`src/rtl/crc_pkg.sv`:
```
// Shared types and limits for the CRC frame serializer.
package crc_pkg;

  typedef enum logic [1:0] {
    IDLE  = 2'd0,
    SHIFT = 2'd1,
    TAIL  = 2'd2
  } state_t;

  localparam int CRC_CNT_W      = 6;
  localparam int MAX_DATA_BYTES = 4;
  localparam int MAX_CRC_BITS   = 15;

endpackage

```
`src/rtl/crc_frame_serializer.sv`:
```
// Serializes a 1-4 byte frame onto DATA/ACTIVE, then holds off for the CRC tail.
// CRC_SER_MSB_FIRST_EN: send each byte MSB-first instead of LSB-first.
//
// state | meaning
// IDLE  | ready for a frame; IN_READY high
// SHIFT | frame bit on DATA, ACTIVE high
// TAIL  | downstream CRC generator owns the line; FRAME_DONE on last cycle
module crc_frame_serializer
  import crc_pkg::*;
#(
  parameter int DATA_BYTES = 1,
  parameter int CRC_BITS   = 8
) (
  input  logic                    CLK,
  input  logic                    RST,
  input  logic                    IN_VALID,
  input  logic [8*DATA_BYTES-1:0] IN_DATA,
  output logic                    IN_READY,
  output logic                    ACTIVE,
  output logic                    DATA,
  output logic                    FRAME_DONE
);

  localparam int N = 8 * DATA_BYTES;
  localparam logic [CRC_CNT_W-1:0] C_SHIFT_LAST = CRC_CNT_W'(N - 1);
  localparam logic [CRC_CNT_W-1:0] C_TAIL_LAST  = CRC_CNT_W'(CRC_BITS - 1);

  if (DATA_BYTES < 1 || DATA_BYTES > MAX_DATA_BYTES ||
      CRC_BITS < 1 || CRC_BITS > MAX_CRC_BITS) begin : g_bad_cfg
    $error("crc_frame_serializer: DATA_BYTES or CRC_BITS out of range");
  end

  state_t                 r_state;
  logic [N-1:0]           r_sr;
  logic [CRC_CNT_W-1:0]   r_cnt;
  logic                   r_active;
  logic                   r_data;
  logic                   r_done;
  logic [N-1:0]           w_ordered;

  // Reorder on load so the shifter itself always pops bit 0.
  always_comb begin
    w_ordered = IN_DATA;
`ifdef CRC_SER_MSB_FIRST_EN
    for (int b = 0; b < DATA_BYTES; b++) begin
      for (int j = 0; j < 8; j++) begin
        w_ordered[8*b+j] = IN_DATA[8*b+7-j];
      end
    end
`endif
  end

  assign IN_READY   = (r_state == IDLE) && !RST;
  assign ACTIVE     = r_active;
  assign DATA       = r_data;
  assign FRAME_DONE = r_done;

  always_ff @(posedge CLK) begin
    if (RST) begin
      r_state  <= IDLE;
      r_sr     <= '0;
      r_cnt    <= '0;
      r_active <= 1'b0;
      r_data   <= 1'b0;
      r_done   <= 1'b0;
    end else begin
      r_done <= 1'b0;
      case (r_state)
        IDLE: begin
          if (IN_VALID && IN_READY) begin
            r_data   <= w_ordered[0];
            r_sr     <= w_ordered >> 1;
            r_active <= 1'b1;
            r_cnt    <= C_SHIFT_LAST;
            r_state  <= SHIFT;
          end
        end
        SHIFT: begin
          if (r_cnt == '0) begin
            r_active <= 1'b0;
            r_data   <= 1'b0;
            r_cnt    <= C_TAIL_LAST;
            // A one-cycle tail means its only cycle is also the last one.
            r_done   <= (CRC_BITS == 1);
            r_state  <= TAIL;
          end else begin
            r_data <= r_sr[0];
            r_sr   <= r_sr >> 1;
            r_cnt  <= r_cnt - 1'b1;
          end
        end
        TAIL: begin
          if (r_cnt == '0) begin
            r_state <= IDLE;
          end else begin
            r_cnt  <= r_cnt - 1'b1;
            r_done <= (r_cnt == CRC_CNT_W'(1));
          end
        end
        default: r_state <= IDLE;
      endcase
    end
  end

endmodule

```
`config.mk`:
```
export PLATFORM = ihp-sg13g2
export DESIGN_NAME = crc_frame_serializer
export DESIGN_NICKNAME = d
export VERILOG_FILES = /design/src/rtl/crc_pkg.sv /design/src/rtl/crc_frame_serializer.sv
export SDC_FILE = /design/constraint.sdc
export NUM_CORES = 1
export LEC_CHECK = 0
export ABC_AREA = 1
export BUFFER_PORTS_ARGS = -buffer_cell sg13g2_buf_2
export CAP_MARGIN = 10
export CORE_AREA = 24 24 87 90
export CTS_CLUSTER_SIZE = 8
export DETAILED_ROUTE_END_ITERATION = 12
export DIE_AREA = 0 0 111 114
export PLACE_DENSITY = 0.7
export SYNTH_ARGS = -nofsm -noshare
export SYNTH_HDL_FRONTEND = slang
export SYNTH_SLANG_ARGS = --single-unit
```
`constraint.sdc`:
```
create_clock -name CLK -period 1.1 [get_ports CLK]
set_clock_uncertainty 0.1 [all_clocks]
set_input_delay 0.11 -clock CLK [delete_from_list [all_inputs] [get_ports CLK]]
set_output_delay 0.11 -clock CLK [all_outputs]
set_load 0.02 [all_outputs]
```
==> results of run 1 <==
-- kinds of logic after synthesis --
kind of cell | share of synthesized area
compound gates | 0.143
other cells | 0.00407
xor+xnor | 0.0163
simple gates | 0.298
buf+inv | 0.0437
flops | 0.494
-- cells in the final DEF (no fill, tap or decap) --
master and count:
sg13g2_nand2_1 16, sg13g2_inv_1 9, sg13g2_dlygate4sd3_1 5, sg13g2_a22oi_1 1
sg13g2_nand3_1 17, sg13g2_nor3_2 1, sg13g2_nor2b_2 2, sg13g2_o21ai_1 2
sg13g2_nand2b_1 7, sg13g2_nand2_2 6, sg13g2_nor2_2 3, sg13g2_dfrbpq_1 13
sg13g2_dfrbpq_2 5, sg13g2_nor2b_1 6, sg13g2_tiehi 18, sg13g2_a21oi_1 24
sg13g2_buf_1 12, sg13g2_inv_2 3, sg13g2_buf_8 2, sg13g2_nand4_1 1
sg13g2_buf_2 23, sg13g2_xnor2_1 2, sg13g2_a21oi_2 1, sg13g2_nor2_1 3
-- routing by layer --
metal | global-route usage | up-vias | wire length, um
Metal1 | - | 524 | -
Metal2 | 0.115 | 405 | 1900
Metal3 | 0.0594 | 25 | 1410
Metal4 | 0 | 0 | 112
Metal5 | 0 | - | 0
-- state kept, by name, summed over array words and instances (netlist names) --
register,cells
DATA,1
r_sr,7
r_state,2
r_cnt,6
FRAME_DONE,1
ACTIVE,1
-- synth_stat cells, drive strengths merged (2+ instances only) --
master | instances | area share
a21oi | 25 | 0.13
buf | 3 | 0.012
dfrbpq | 18 | 0.49
inv | 10 | 0.032
nand2 | 22 | 0.096
nand2b | 7 | 0.036
nand3 | 17 | 0.086
nor2 | 6 | 0.028
nor2b | 8 | 0.041
o21ai | 2 | 0.010
xnor2 | 2 | 0.016
-- critical path: stages, from the launching register on --
cell,delay [ns]
sg13g2_dfrbpq_2,0.21
sg13g2_nor2_2,0.08
sg13g2_nand3_1,0.16
sg13g2_nand2_2,0.09
sg13g2_buf_2,0.11
sg13g2_nand3_1,0.09
sg13g2_a21oi_2,0.08
-- path summary, 6_finish.rpt --
| kind | start | end | depth (start not counted) | slack [ns] |
|---|---|---|---|---|
| worst max-delay path | r_cnt[0] | r_sr[3] | 6 | 0.06 |
| worst min-delay path | IN_DATA[6] | r_sr[5] | 4 | 0.07 |
| worst max register to register | r_cnt[0] | r_sr[3] | 6 | 0.06 |
| worst min register to register | r_cnt[5] | r_cnt[5] | 2 | 0.20 |
-- what timing repair did --
item                       4_1_cts  5_1_grt
resized for setup                0       18
setup buffers                    0        2
setup endpoints to repair        0       12
hold buffers                     3        2
hold endpoints to repair         4        2
-- through the flow --
stage / hold WS (ns) / setup TNS [ns]
6_report: 0.0728 / 0
2_1_floorplan: 0.0627 / 0
5_1_grt: 0.0595 / -0.0179
3_3_place_gp: 0.183 / 0
3_5_place_dp: 0.181 / 0
4_1_cts: 0.00790 / 0
-- area by class of cell --
| class | instances | area share |
|---|---|---|
| Sequential cell | 18 | 0.376 |
| Multi-Input combinational cell | 92 | 0.359 |
| Timing Repair Buffer | 37 | 0.160 |
| Tie cell | 18 | 0.0552 |
| Inverter | 10 | 0.0253 |
| Clock buffer | 5 | 0.0192 |
| Clock inverter | 2 | 0.00460 |
-- power by group through the flow --
stage	combinational (mW)	clock (mW)	sequential, mW
detailed placement	0.276	0	0.997
global route	0.348	0.288	0.991
global placement	0.270	0	0.994
finish	0.311	0.241	0.989
floorplan	0.181	0	0.996
CTS	0.284	0.251	0.982
==> results.sh, run 1 <==
export IMPL_cts_htree_levels=2
export IMPL_power_share_switching=0.221
export IMPL_final_layout_size_suffix_gt1_frac=0.253
export IMPL_post_route_period_util=0.947
export IMPL_num_cts_buffers=5
export IMPL_power_density_nw_per_um2=651
export IMPL_power_leakage_nw=97.9
export IMPL_tap_cells=0
export IMPL_seq_power_share=0.641
export IMPL_power_switching_mw=0.340
export IMPL_timing_max_transition_violations_final=0
export IMPL_vdd_drop_max_uv=4440
export IMPL_share_of_synthesized_area_occupied_by_flip_flops_and_latches=0.494
export IMPL_detailroute_via_count=954
export IMPL_grt_util_all_layers=0.0417
export IMPL_floorplan_die_height_um=114
export IMPL_tritoncts="done"
export IMPL_multi_input_comb_area_um2=851
export IMPL_internal_power_mw=1.20
export IMPL_dr_first_iter_drc_count=50
export IMPL_timing_fmax_mhz=960
export IMPL_timing_hold_worst_class="primary input to flip-flop"
export IMPL_flow_area_growth_from_synthesis_pct=32.8
export IMPL_max_cap_violations=0
export IMPL_final_core_utilization=0.623
export IMPL_clkPwrFrac=0.157
export IMPL_crit_path_start_kind="flip-flop"
export IMPL_finalCriticalPeriod_ns=1.04
export IMPL_clkLatencyLatePin_ns=0.20
export IMPL_endpoint_kind="flip-flop"
export IMPL_setup_viol=0
export IMPL_avgSynthCellArea_um2=14.4
export IMPL_grt_overflow_total=0
export IMPL_wire_length_of_the_first_global_routing_pass_um=5710
export IMPL_cts_sinks=18
export IMPL_clk_root_buffer_cell="sg13g2_buf_2"
export IMPL_fp_row_count=16
export IMPL_placed_instances=168
export IMPL_start_util=0.469
export IMPL_clk_path_buf_depth=2
export IMPL_final_hold_viol_count=0
export IMPL_place_congestion=0.484
export IMPL_floorplan_io_pins=15
export IMPL_num_antenna_cells=0
export IMPL_regArea_um2=891
export IMPL_timing_worst_slew_pin_value_ns=0.154
export IMPL_nFillCells=222
export IMPL_routed_via_density=5.24
export IMPL_die_area_um2=12700
export IMPL_postLayoutSetupSlackWorst_ns=0.0580
export IMPL_antenna_violations_before_repair=0
export IMPL_chipWidth_um=111
export IMPL_cp_arrival_ns=1.01
export IMPL_postPlaceCellArea_um2=2160
export IMPL_grt_pass1_vias=959
export IMPL_clk_pin_slew_worst_paths_ns=0.06
export IMPL_fin_area_um2=2370
export IMPL_synth_cell_types=18
export IMPL_comb_power_share=0.202
export IMPL_status="finished clean"
export IMPL_placeable_core_region_um2=3800
export IMPL_max_slew_margin_rel=0.939
export IMPL_portBuffers=14
export IMPL_drt_wl_total_um=3420
export IMPL_cp_data_required_time_ns=1.07
export IMPL_top_ff_cell_synth="sg13g2_dfrbpq_1"
export IMPL_drt_first_pass_iters=4
export IMPL_critical_path_peak_fanout=5
export IMPL_criticalPathCategory="flip-flop to flip-flop"
export IMPL_fin_nets=193
export IMPL_remaining_drc_errors=0
export IMPL_synth_seq_cells=18
export IMPL_synth_area_um2=1780
export IMPL_largest_net_degree_at_the_start_of_global_routing=9
export IMPL_routed_wire_length_per_instance_um=18.8
export IMPL_synthesis_instances=124
export IMPL_finalPower_mw=1.54
export IMPL_place_detailed_hpwl_um=2660
export IMPL_drv_fanout=0
export IMPL_grt_setup_unrepaired="true"
export IMPL_post_layout_nonfiller_instances=182
export IMPL_preCtsSetupSlack_ns=0.0435
export IMPL_drt_antenna_violating_nets=0
export IMPL_ys_warn_count=1
Power figures use the tool's default switching activity.
==> run 2: changes to the inputs <==
Settings changed: CTS_BUF_LIST set to sg13g2_buf_8.
==> run 2 against run 1 <==
  * Setup slack gained 0.0019 ns
  * Global-route usage about the same
  * Die area unchanged
  * Non-clock buffer count decreased by 6
  * Core utilization shrank 0.91 points
  * Largest cell class unchanged
  * Highest routed layer unchanged
==> results.sh, run 2 (same netlist as run 1, synthesis figures left out) <==
export IMPL_status="finished clean"
export IMPL_cp_data_required_time_ns=1.01
export IMPL_regArea_um2=885
export IMPL_grt_util_all_layers=0.0413
export IMPL_grt_setup_unrepaired="true"
export IMPL_cp_slowest_stage_delay_ns=0.20
export IMPL_post_route_period_util=0.946
export IMPL_setup_viol=0
export IMPL_power_density_nw_per_um2=772
export IMPL_cts_htree_levels=2
export IMPL_regMostFlops="r_sr"
export IMPL_endpoint_kind="flip-flop"
export IMPL_top_regs="r_sr: 7 flops, r_cnt: 6 flops, r_state: 2 flops"
export IMPL_tritoncts="done"
export IMPL_crit_path_start_kind="flip-flop"
export IMPL_final_common_cell="sg13g2_a21oi_1"
export IMPL_metal3WireLength_um=1370
export IMPL_num_antenna_cells=0
export IMPL_cpMaxStageDelayCell="sg13g2_dfrbpq_1"
export IMPL_criticalPathCategory="flip-flop to flip-flop"
export IMPL_wire_length_of_the_first_global_routing_pass_um=5620
export IMPL_power_leakage_nw=102
export IMPL_placed_instances=168
export IMPL_max_slew_margin_rel=0.939
export IMPL_placeable_core_region_um2=3800
export IMPL_routedLengthmetal2_um=1790
export IMPL_postPlaceCellArea_um2=2160
export IMPL_place_detailed_hpwl_um=2660
export IMPL_finalPower_mw=1.80
export IMPL_routed_wire_length_per_instance_um=18.8
export IMPL_post_layout_nonfiller_instances=176
export IMPL_clkPwrFrac=0.284
export IMPL_reg2reg_to="r_sr[4]"
export IMPL_hold_ws_ns=0.0635
export IMPL_place_congestion=0.484
export IMPL_grt_pass1_vias=951
export IMPL_fp_row_count=16
export IMPL_comb_power_share=0.164
export IMPL_num_cts_buffers=5
export IMPL_routed_via_density=5.30
export IMPL_clk_pin_slew_worst_paths_ns=0.02
export IMPL_remaining_drc_errors=0
export IMPL_r2r_slack_ns=0.06
export IMPL_max_cap_violations=0
export IMPL_chipWidth_um=111
export IMPL_seq_power_share=0.551
export IMPL_hp_start="RST"
export IMPL_dr_first_iter_drc_count=38
export IMPL_power_switching_mw=0.364
export IMPL_cp_arrival_ns=0.95
export IMPL_rr_startpoint="r_cnt[1]"
export IMPL_flow_area_growth_from_synthesis_pct=30.8
export IMPL_antenna_violations_before_repair=0
export IMPL_worstSetupStartpoint="r_cnt[1]"
export IMPL_cts_sinks=18
export IMPL_worst_r2r_path_depth=6
export IMPL_sequence_of_cells_on_the_critical_path="nor2_2, nand3_1, nand2_2, buf_2, nand3_1, a21oi_1"
export IMPL_timing_fmax_mhz=961
export IMPL_fin_nets=187
export IMPL_portBuffers=14
export IMPL_fin_area_um2=2330
export IMPL_floorplan_die_height_um=114
export IMPL_drv_fanout=0
export IMPL_leading_cell_types_in_the_layout_fill_and_taps_excluded="sg13g2_a21oi_1, sg13g2_tiehi, sg13g2_buf_2, sg13g2_nand3_1, sg13g2_nand2_1"
export IMPL_nFillCells=215
export IMPL_clk_path_buf_depth=2
export IMPL_critical_path_peak_fanout=4
export IMPL_drt_antenna_violating_nets=0
export IMPL_multi_input_comb_area_um2=840
export IMPL_largest_register_ffs=7
export IMPL_timing_worst_slew_pin_value_ns=0.152
export IMPL_timing_hold_worst_class="primary input to flip-flop"
export IMPL_min_delay_path_depth=2
export IMPL_tap_cells=0
export IMPL_final_hold_viol_count=0
export IMPL_drt_wl_total_um=3310
export IMPL_detailroute_via_count=933
export IMPL_vdd_drop_max_uv=13200
export IMPL_internal_power_mw=1.44
export IMPL_finalCriticalPeriod_ns=1.04
export IMPL_start_util=0.469
export IMPL_route_top_layer_used="Metal4"
export IMPL_largest_net_degree_at_the_start_of_global_routing=9
export IMPL_drt_first_pass_iters=4
export IMPL_grt_overflow_total=0
export IMPL_final_layout_size_suffix_gt1_frac=0.222
export IMPL_die_area_um2=12700
export IMPL_worst_setup_path_endpoint="r_sr[4]"
export IMPL_power_share_switching=0.202
export IMPL_metal4_wirelength_um=149
export IMPL_timing_max_transition_violations_final=0
export IMPL_floorplan_io_pins=15
export IMPL_clkLatencyLatePin_ns=0.14
export IMPL_final_setup_tns_ns=0
export IMPL_most_repeated_library_cell_on_the_critical_path="sg13g2_nand3_1"
export IMPL_clk_root_buffer_cell="sg13g2_buf_8"
-- run 2: changes by cell type in the layout (fill, tap and decap cells not counted), moves of 2 or more --
cell,previous run,this run
sg13g2_dfrbpq_2,5,2
sg13g2_buf_2,23,18
sg13g2_dlygate4sd3_1,5,0
sg13g2_nor2b_2,2,0
sg13g2_nor2b_1,6,8
sg13g2_dfrbpq_1,13,16
sg13g2_buf_8,2,7
-- run 2: what timing repair did --
action,4_1_cts,5_1_grt
gates resized for setup,0,11
hold endpoints to repair,0,0
setup endpoints to repair,0,10
setup buffers,0,1
hold buffers,0,0
-- run 2: how the worst min path moves through the flow --
stage / endpoint / slack, ns
after detailed placement: r_cnt[5] / 0.18
after global routing: r_sr[6] / 0.06
after CTS: r_sr[0] / 0.06
final: r_sr[0] / 0.06
after floorplan: r_sr[6] / 0.06
after global placement: r_cnt[5] / 0.18
-- run 2: stage by stage --
stage          setup WS [ns]   util
5_1_grt             -0.00416  0.614
6_report              0.0598  0.614
3_5_place_dp          0.0435  0.567
2_1_floorplan         0.0743      -
4_1_cts               0.0330  0.601
3_3_place_gp          0.0905  0.567
-- run 2: cell type report --
class                   count  share of cell area
inverters                  10              0.0249
clock buffers               5              0.0505
tie cells                  18              0.0560
repair buffers             31               0.124
clock inverters             2             0.00467
flip-flops and latches     18               0.379
multi-input cells          92               0.360
-- run 2: power by group through the flow --
stage	clock, mW	combinational [mW]	sequential [mW]
2_1_floorplan	0	0.181	0.996
3_3_place_gp	0	0.270	0.994
3_5_place_dp	0	0.276	0.997
4_1_cts	0.525	0.279	0.990
5_1_grt	0.561	0.332	0.998
6_report	0.512	0.296	0.992
-- run 2: critical path: cells and delay by family, from the launching register on --
kind	cells	cell delay [ns]
compound gates	1	0.09
buf+inv	1	0.11
flops	1	0.20
simple gates	4	0.42
-- run 2: per-layer routing --
metal / GRT usage / up-vias
Metal3: 0.0591 / 30
Metal5: 0 / -
Metal2: 0.112 / 391
Metal1: - / 512
Metal4: 0.00193 / 0
==> run 3: changes to the inputs <==
Settings changed: CELL_PAD_IN_SITES_DETAIL_PLACEMENT set to 1, CELL_PAD_IN_SITES_GLOBAL_PLACEMENT set to 1, CORE_AREA 24 24 87 90 to 24 24 91 94, CTS_CLUSTER_SIZE 8 to unset, DIE_AREA 0 0 111 114 to 0 0 115 118, PLACE_DENSITY 0.7 to unset, PLACE_DENSITY_LB_ADDON set to 0.1, REMOVE_ABC_BUFFERS set to 1.
==> run 3 against run 2 <==
  * Core utilization decreased by 6.4 points
  * Via count increased by 1.8%
  * Combinational power increased by 3%
  * Worst hold slack got worse by 0.011 ns
  * Final cell count increased by 2.8%
  * Cell area increased by 0.93%
  * Sequential power about the same
  * Maximum frequency decreased by 0.56%
  * Global-route usage increased by 0.24 points
  * Count of clock-buffer cells in the layout unchanged
  * First-iteration DRC count decreased by 7.9%
  * Setup slack got worse by 0.0058 ns
  * Critical endpoint unchanged
  * Largest power group unchanged
==> results.sh, run 3 (same netlist as run 1, synthesis figures left out) <==
export IMPL_timing_worst_slew_pin_value_ns=0.172
export IMPL_timing_hold_worst_class="primary input to flip-flop"
export IMPL_wire_length_of_the_first_global_routing_pass_um=6160
export IMPL_criticalPathCategory="flip-flop to flip-flop"
export IMPL_crit_path_start_kind="flip-flop"
export IMPL_die_area_um2=13600
export IMPL_post_layout_nonfiller_instances=181
export IMPL_cp_arrival_ns=0.96
export IMPL_grt_metal2_usage=0.117
export IMPL_drv_fanout=0
export IMPL_floorplan_die_height_um=118
export IMPL_timing_fmax_mhz=956
export IMPL_worst_setup_path_endpoint="r_sr[4]"
export IMPL_final_hold_viol_count=0
export IMPL_r2r_slack_ns=0.05
export IMPL_power_leakage_nw=109
export IMPL_metal3_usage=0.0621
export IMPL_clkPwrFrac=0.291
export IMPL_endpoint_kind="flip-flop"
export IMPL_place_detailed_hpwl_um=3090
export IMPL_largest_register_ffs=7
export IMPL_routedLengthmetal2_um=2310
export IMPL_num_antenna_cells=0
export IMPL_reg2reg_to="r_sr[4]"
export IMPL_power_density_nw_per_um2=777
export IMPL_fin_nets=192
export IMPL_regMostFlops="r_sr"
export IMPL_cts_htree_levels=2
export IMPL_hold_ws_ns=0.0526
export IMPL_final_core_utilization=0.549
export IMPL_worstSetupStartpoint="r_cnt[1]"
export IMPL_fp_row_count=17
export IMPL_setup_viol=0
export IMPL_routed_wire_length_per_instance_um=21.5
export IMPL_grt_pass1_vias=1008
export IMPL_preCtsSetupSlack_ns=0.0188
export IMPL_floorplan_io_pins=15
export IMPL_grt_overflow_total=0
export IMPL_clk_path_buf_depth=2
export IMPL_rr_startpoint="r_cnt[1]"
export IMPL_grt_util_all_layers=0.0438
export IMPL_cts_sinks=18
export IMPL_flow_area_growth_from_synthesis_pct=32.0
export IMPL_place_congestion=0.451
export IMPL_gr_max_usage_layer="Metal2"
export IMPL_start_util=0.416
export IMPL_seq_power_share=0.542
export IMPL_max_slew_margin_rel=0.931
export IMPL_placed_instances=170
export IMPL_post_route_period_util=0.951
export IMPL_placeable_core_region_um2=4290
export IMPL_power_share_switching=0.215
export IMPL_routed_via_density=5.25
export IMPL_leading_cell_types_in_the_layout_fill_and_taps_excluded="sg13g2_a21oi_1, sg13g2_tiehi, sg13g2_buf_1, sg13g2_nand3_1"
export IMPL_grt_setup_unrepaired="true"
export IMPL_detailroute_via_count=950
export IMPL_metal3WireLength_um=1540
export IMPL_top_regs="r_sr: 7 flops, r_cnt: 6 flops, r_state: 2 flops"
export IMPL_timing_max_transition_violations_final=0
export IMPL_clkLatencyLatePin_ns=0.14
export IMPL_nFillCells=330
export IMPL_postCtsHoldBufs=0
export IMPL_dr_first_iter_drc_count=35
export IMPL_finalPower_mw=1.83
export IMPL_tritoncts="done"
export IMPL_finalCriticalPeriod_ns=1.05
export IMPL_worst_r2r_path_depth=6
export IMPL_chipWidth_um=115
export IMPL_clk_pin_slew_worst_paths_ns=0.03
export IMPL_largest_net_degree_at_the_start_of_global_routing=9
export IMPL_tap_cells=0
export IMPL_max_cap_violations=0
export IMPL_clk_root_buffer_cell="sg13g2_buf_8"
export IMPL_power_switching_mw=0.393
export IMPL_use_metal4=0.00103
export IMPL_internal_power_mw=1.44
export IMPL_postLayoutSetupSlackWorst_ns=0.0540
export IMPL_cp_data_required_time_ns=1.01
export IMPL_drt_wl_total_um=3890
export IMPL_comb_power_share=0.167
export IMPL_final_layout_size_suffix_gt1_frac=0.221
export IMPL_drt_first_pass_iters=4
export IMPL_num_cts_buffers=5
export IMPL_metal4_wirelength_um=43
export IMPL_final_common_cell="sg13g2_a21oi_1"
export IMPL_portBuffers=14
export IMPL_remaining_drc_errors=0
export IMPL_status="finished clean"
export IMPL_antenna_violations_before_repair=0
export IMPL_drt_antenna_violating_nets=0
export IMPL_vdd_drop_max_uv=5050
export IMPL_critical_path_peak_fanout=7
run 3: worst max-delay path: stages (launching register included):
cell and delay (ns):
sg13g2_dfrbpq_2 0.20, sg13g2_nor2_2 0.07, sg13g2_nand3_1 0.16, sg13g2_nand2_2 0.11, sg13g2_buf_8 0.10, sg13g2_nand3_1 0.09
sg13g2_a21oi_1 0.09
run 3: per-layer routing:
metal,share of wire,vias up
Metal5,0,-
Metal4,0.011,0
Metal3,0.40,7
Metal2,0.59,416
Metal1,-,527
run 3: per-stage QoR:
step | setup TNS [ns] | instance area, um2
finish | 0 | 2360
global route | -0.0293 | 2360
CTS | 0 | 2300
detailed placement | 0 | 2170
global placement | 0 | 2170
floorplan | -1.18 | 1890
run 3: worst min path at each step:
stage	from	endpoint	slack, ns	depth (start not counted)
2_1_floorplan	RST	r_cnt[0]	0.06	1
3_3_place_gp	r_cnt[5]	r_cnt[5]	0.18	2
3_5_place_dp	r_cnt[5]	r_cnt[5]	0.18	2
4_1_cts	RST	r_sr[6]	0.05	2
5_1_grt	RST	r_state[0]	0.06	2
6_report	RST	r_sr[6]	0.05	2
run 3: power by group through the flow:
stage / clock network (mW) / registers, mW / logic, mW
2_1_floorplan: 0 / 0.995 / 0.176
3_3_place_gp: 0 / 0.992 / 0.283
3_5_place_dp: 0 / 0.994 / 0.295
4_1_cts: 0.543 / 0.987 / 0.297
5_1_grt: 0.577 / 0.997 / 0.345
6_report: 0.532 / 0.992 / 0.306
run 3: layout make-up:
| cell class | instances | area (um2) | share of cell area |
|---|---|---|---|
| Sequential cell | 18 | 891 | 0.378 |
| Multi-Input combinational cell | 92 | 831 | 0.353 |
| Timing Repair Buffer | 36 | 314 | 0.133 |
| Tie cell | 18 | 131 | 0.0555 |
| Clock buffer | 5 | 118 | 0.0501 |
| Inverter | 10 | 59.9 | 0.0254 |
| Clock inverter | 2 | 10.9 | 0.00462 |
run 3: what timing repair did:
item,in CTS,in global routing
gates cloned,0,0
gates resized for setup,0,13
pin swaps,1,5
setup endpoints to repair,1,10
setup buffers,0,4
hold endpoints to repair,0,0
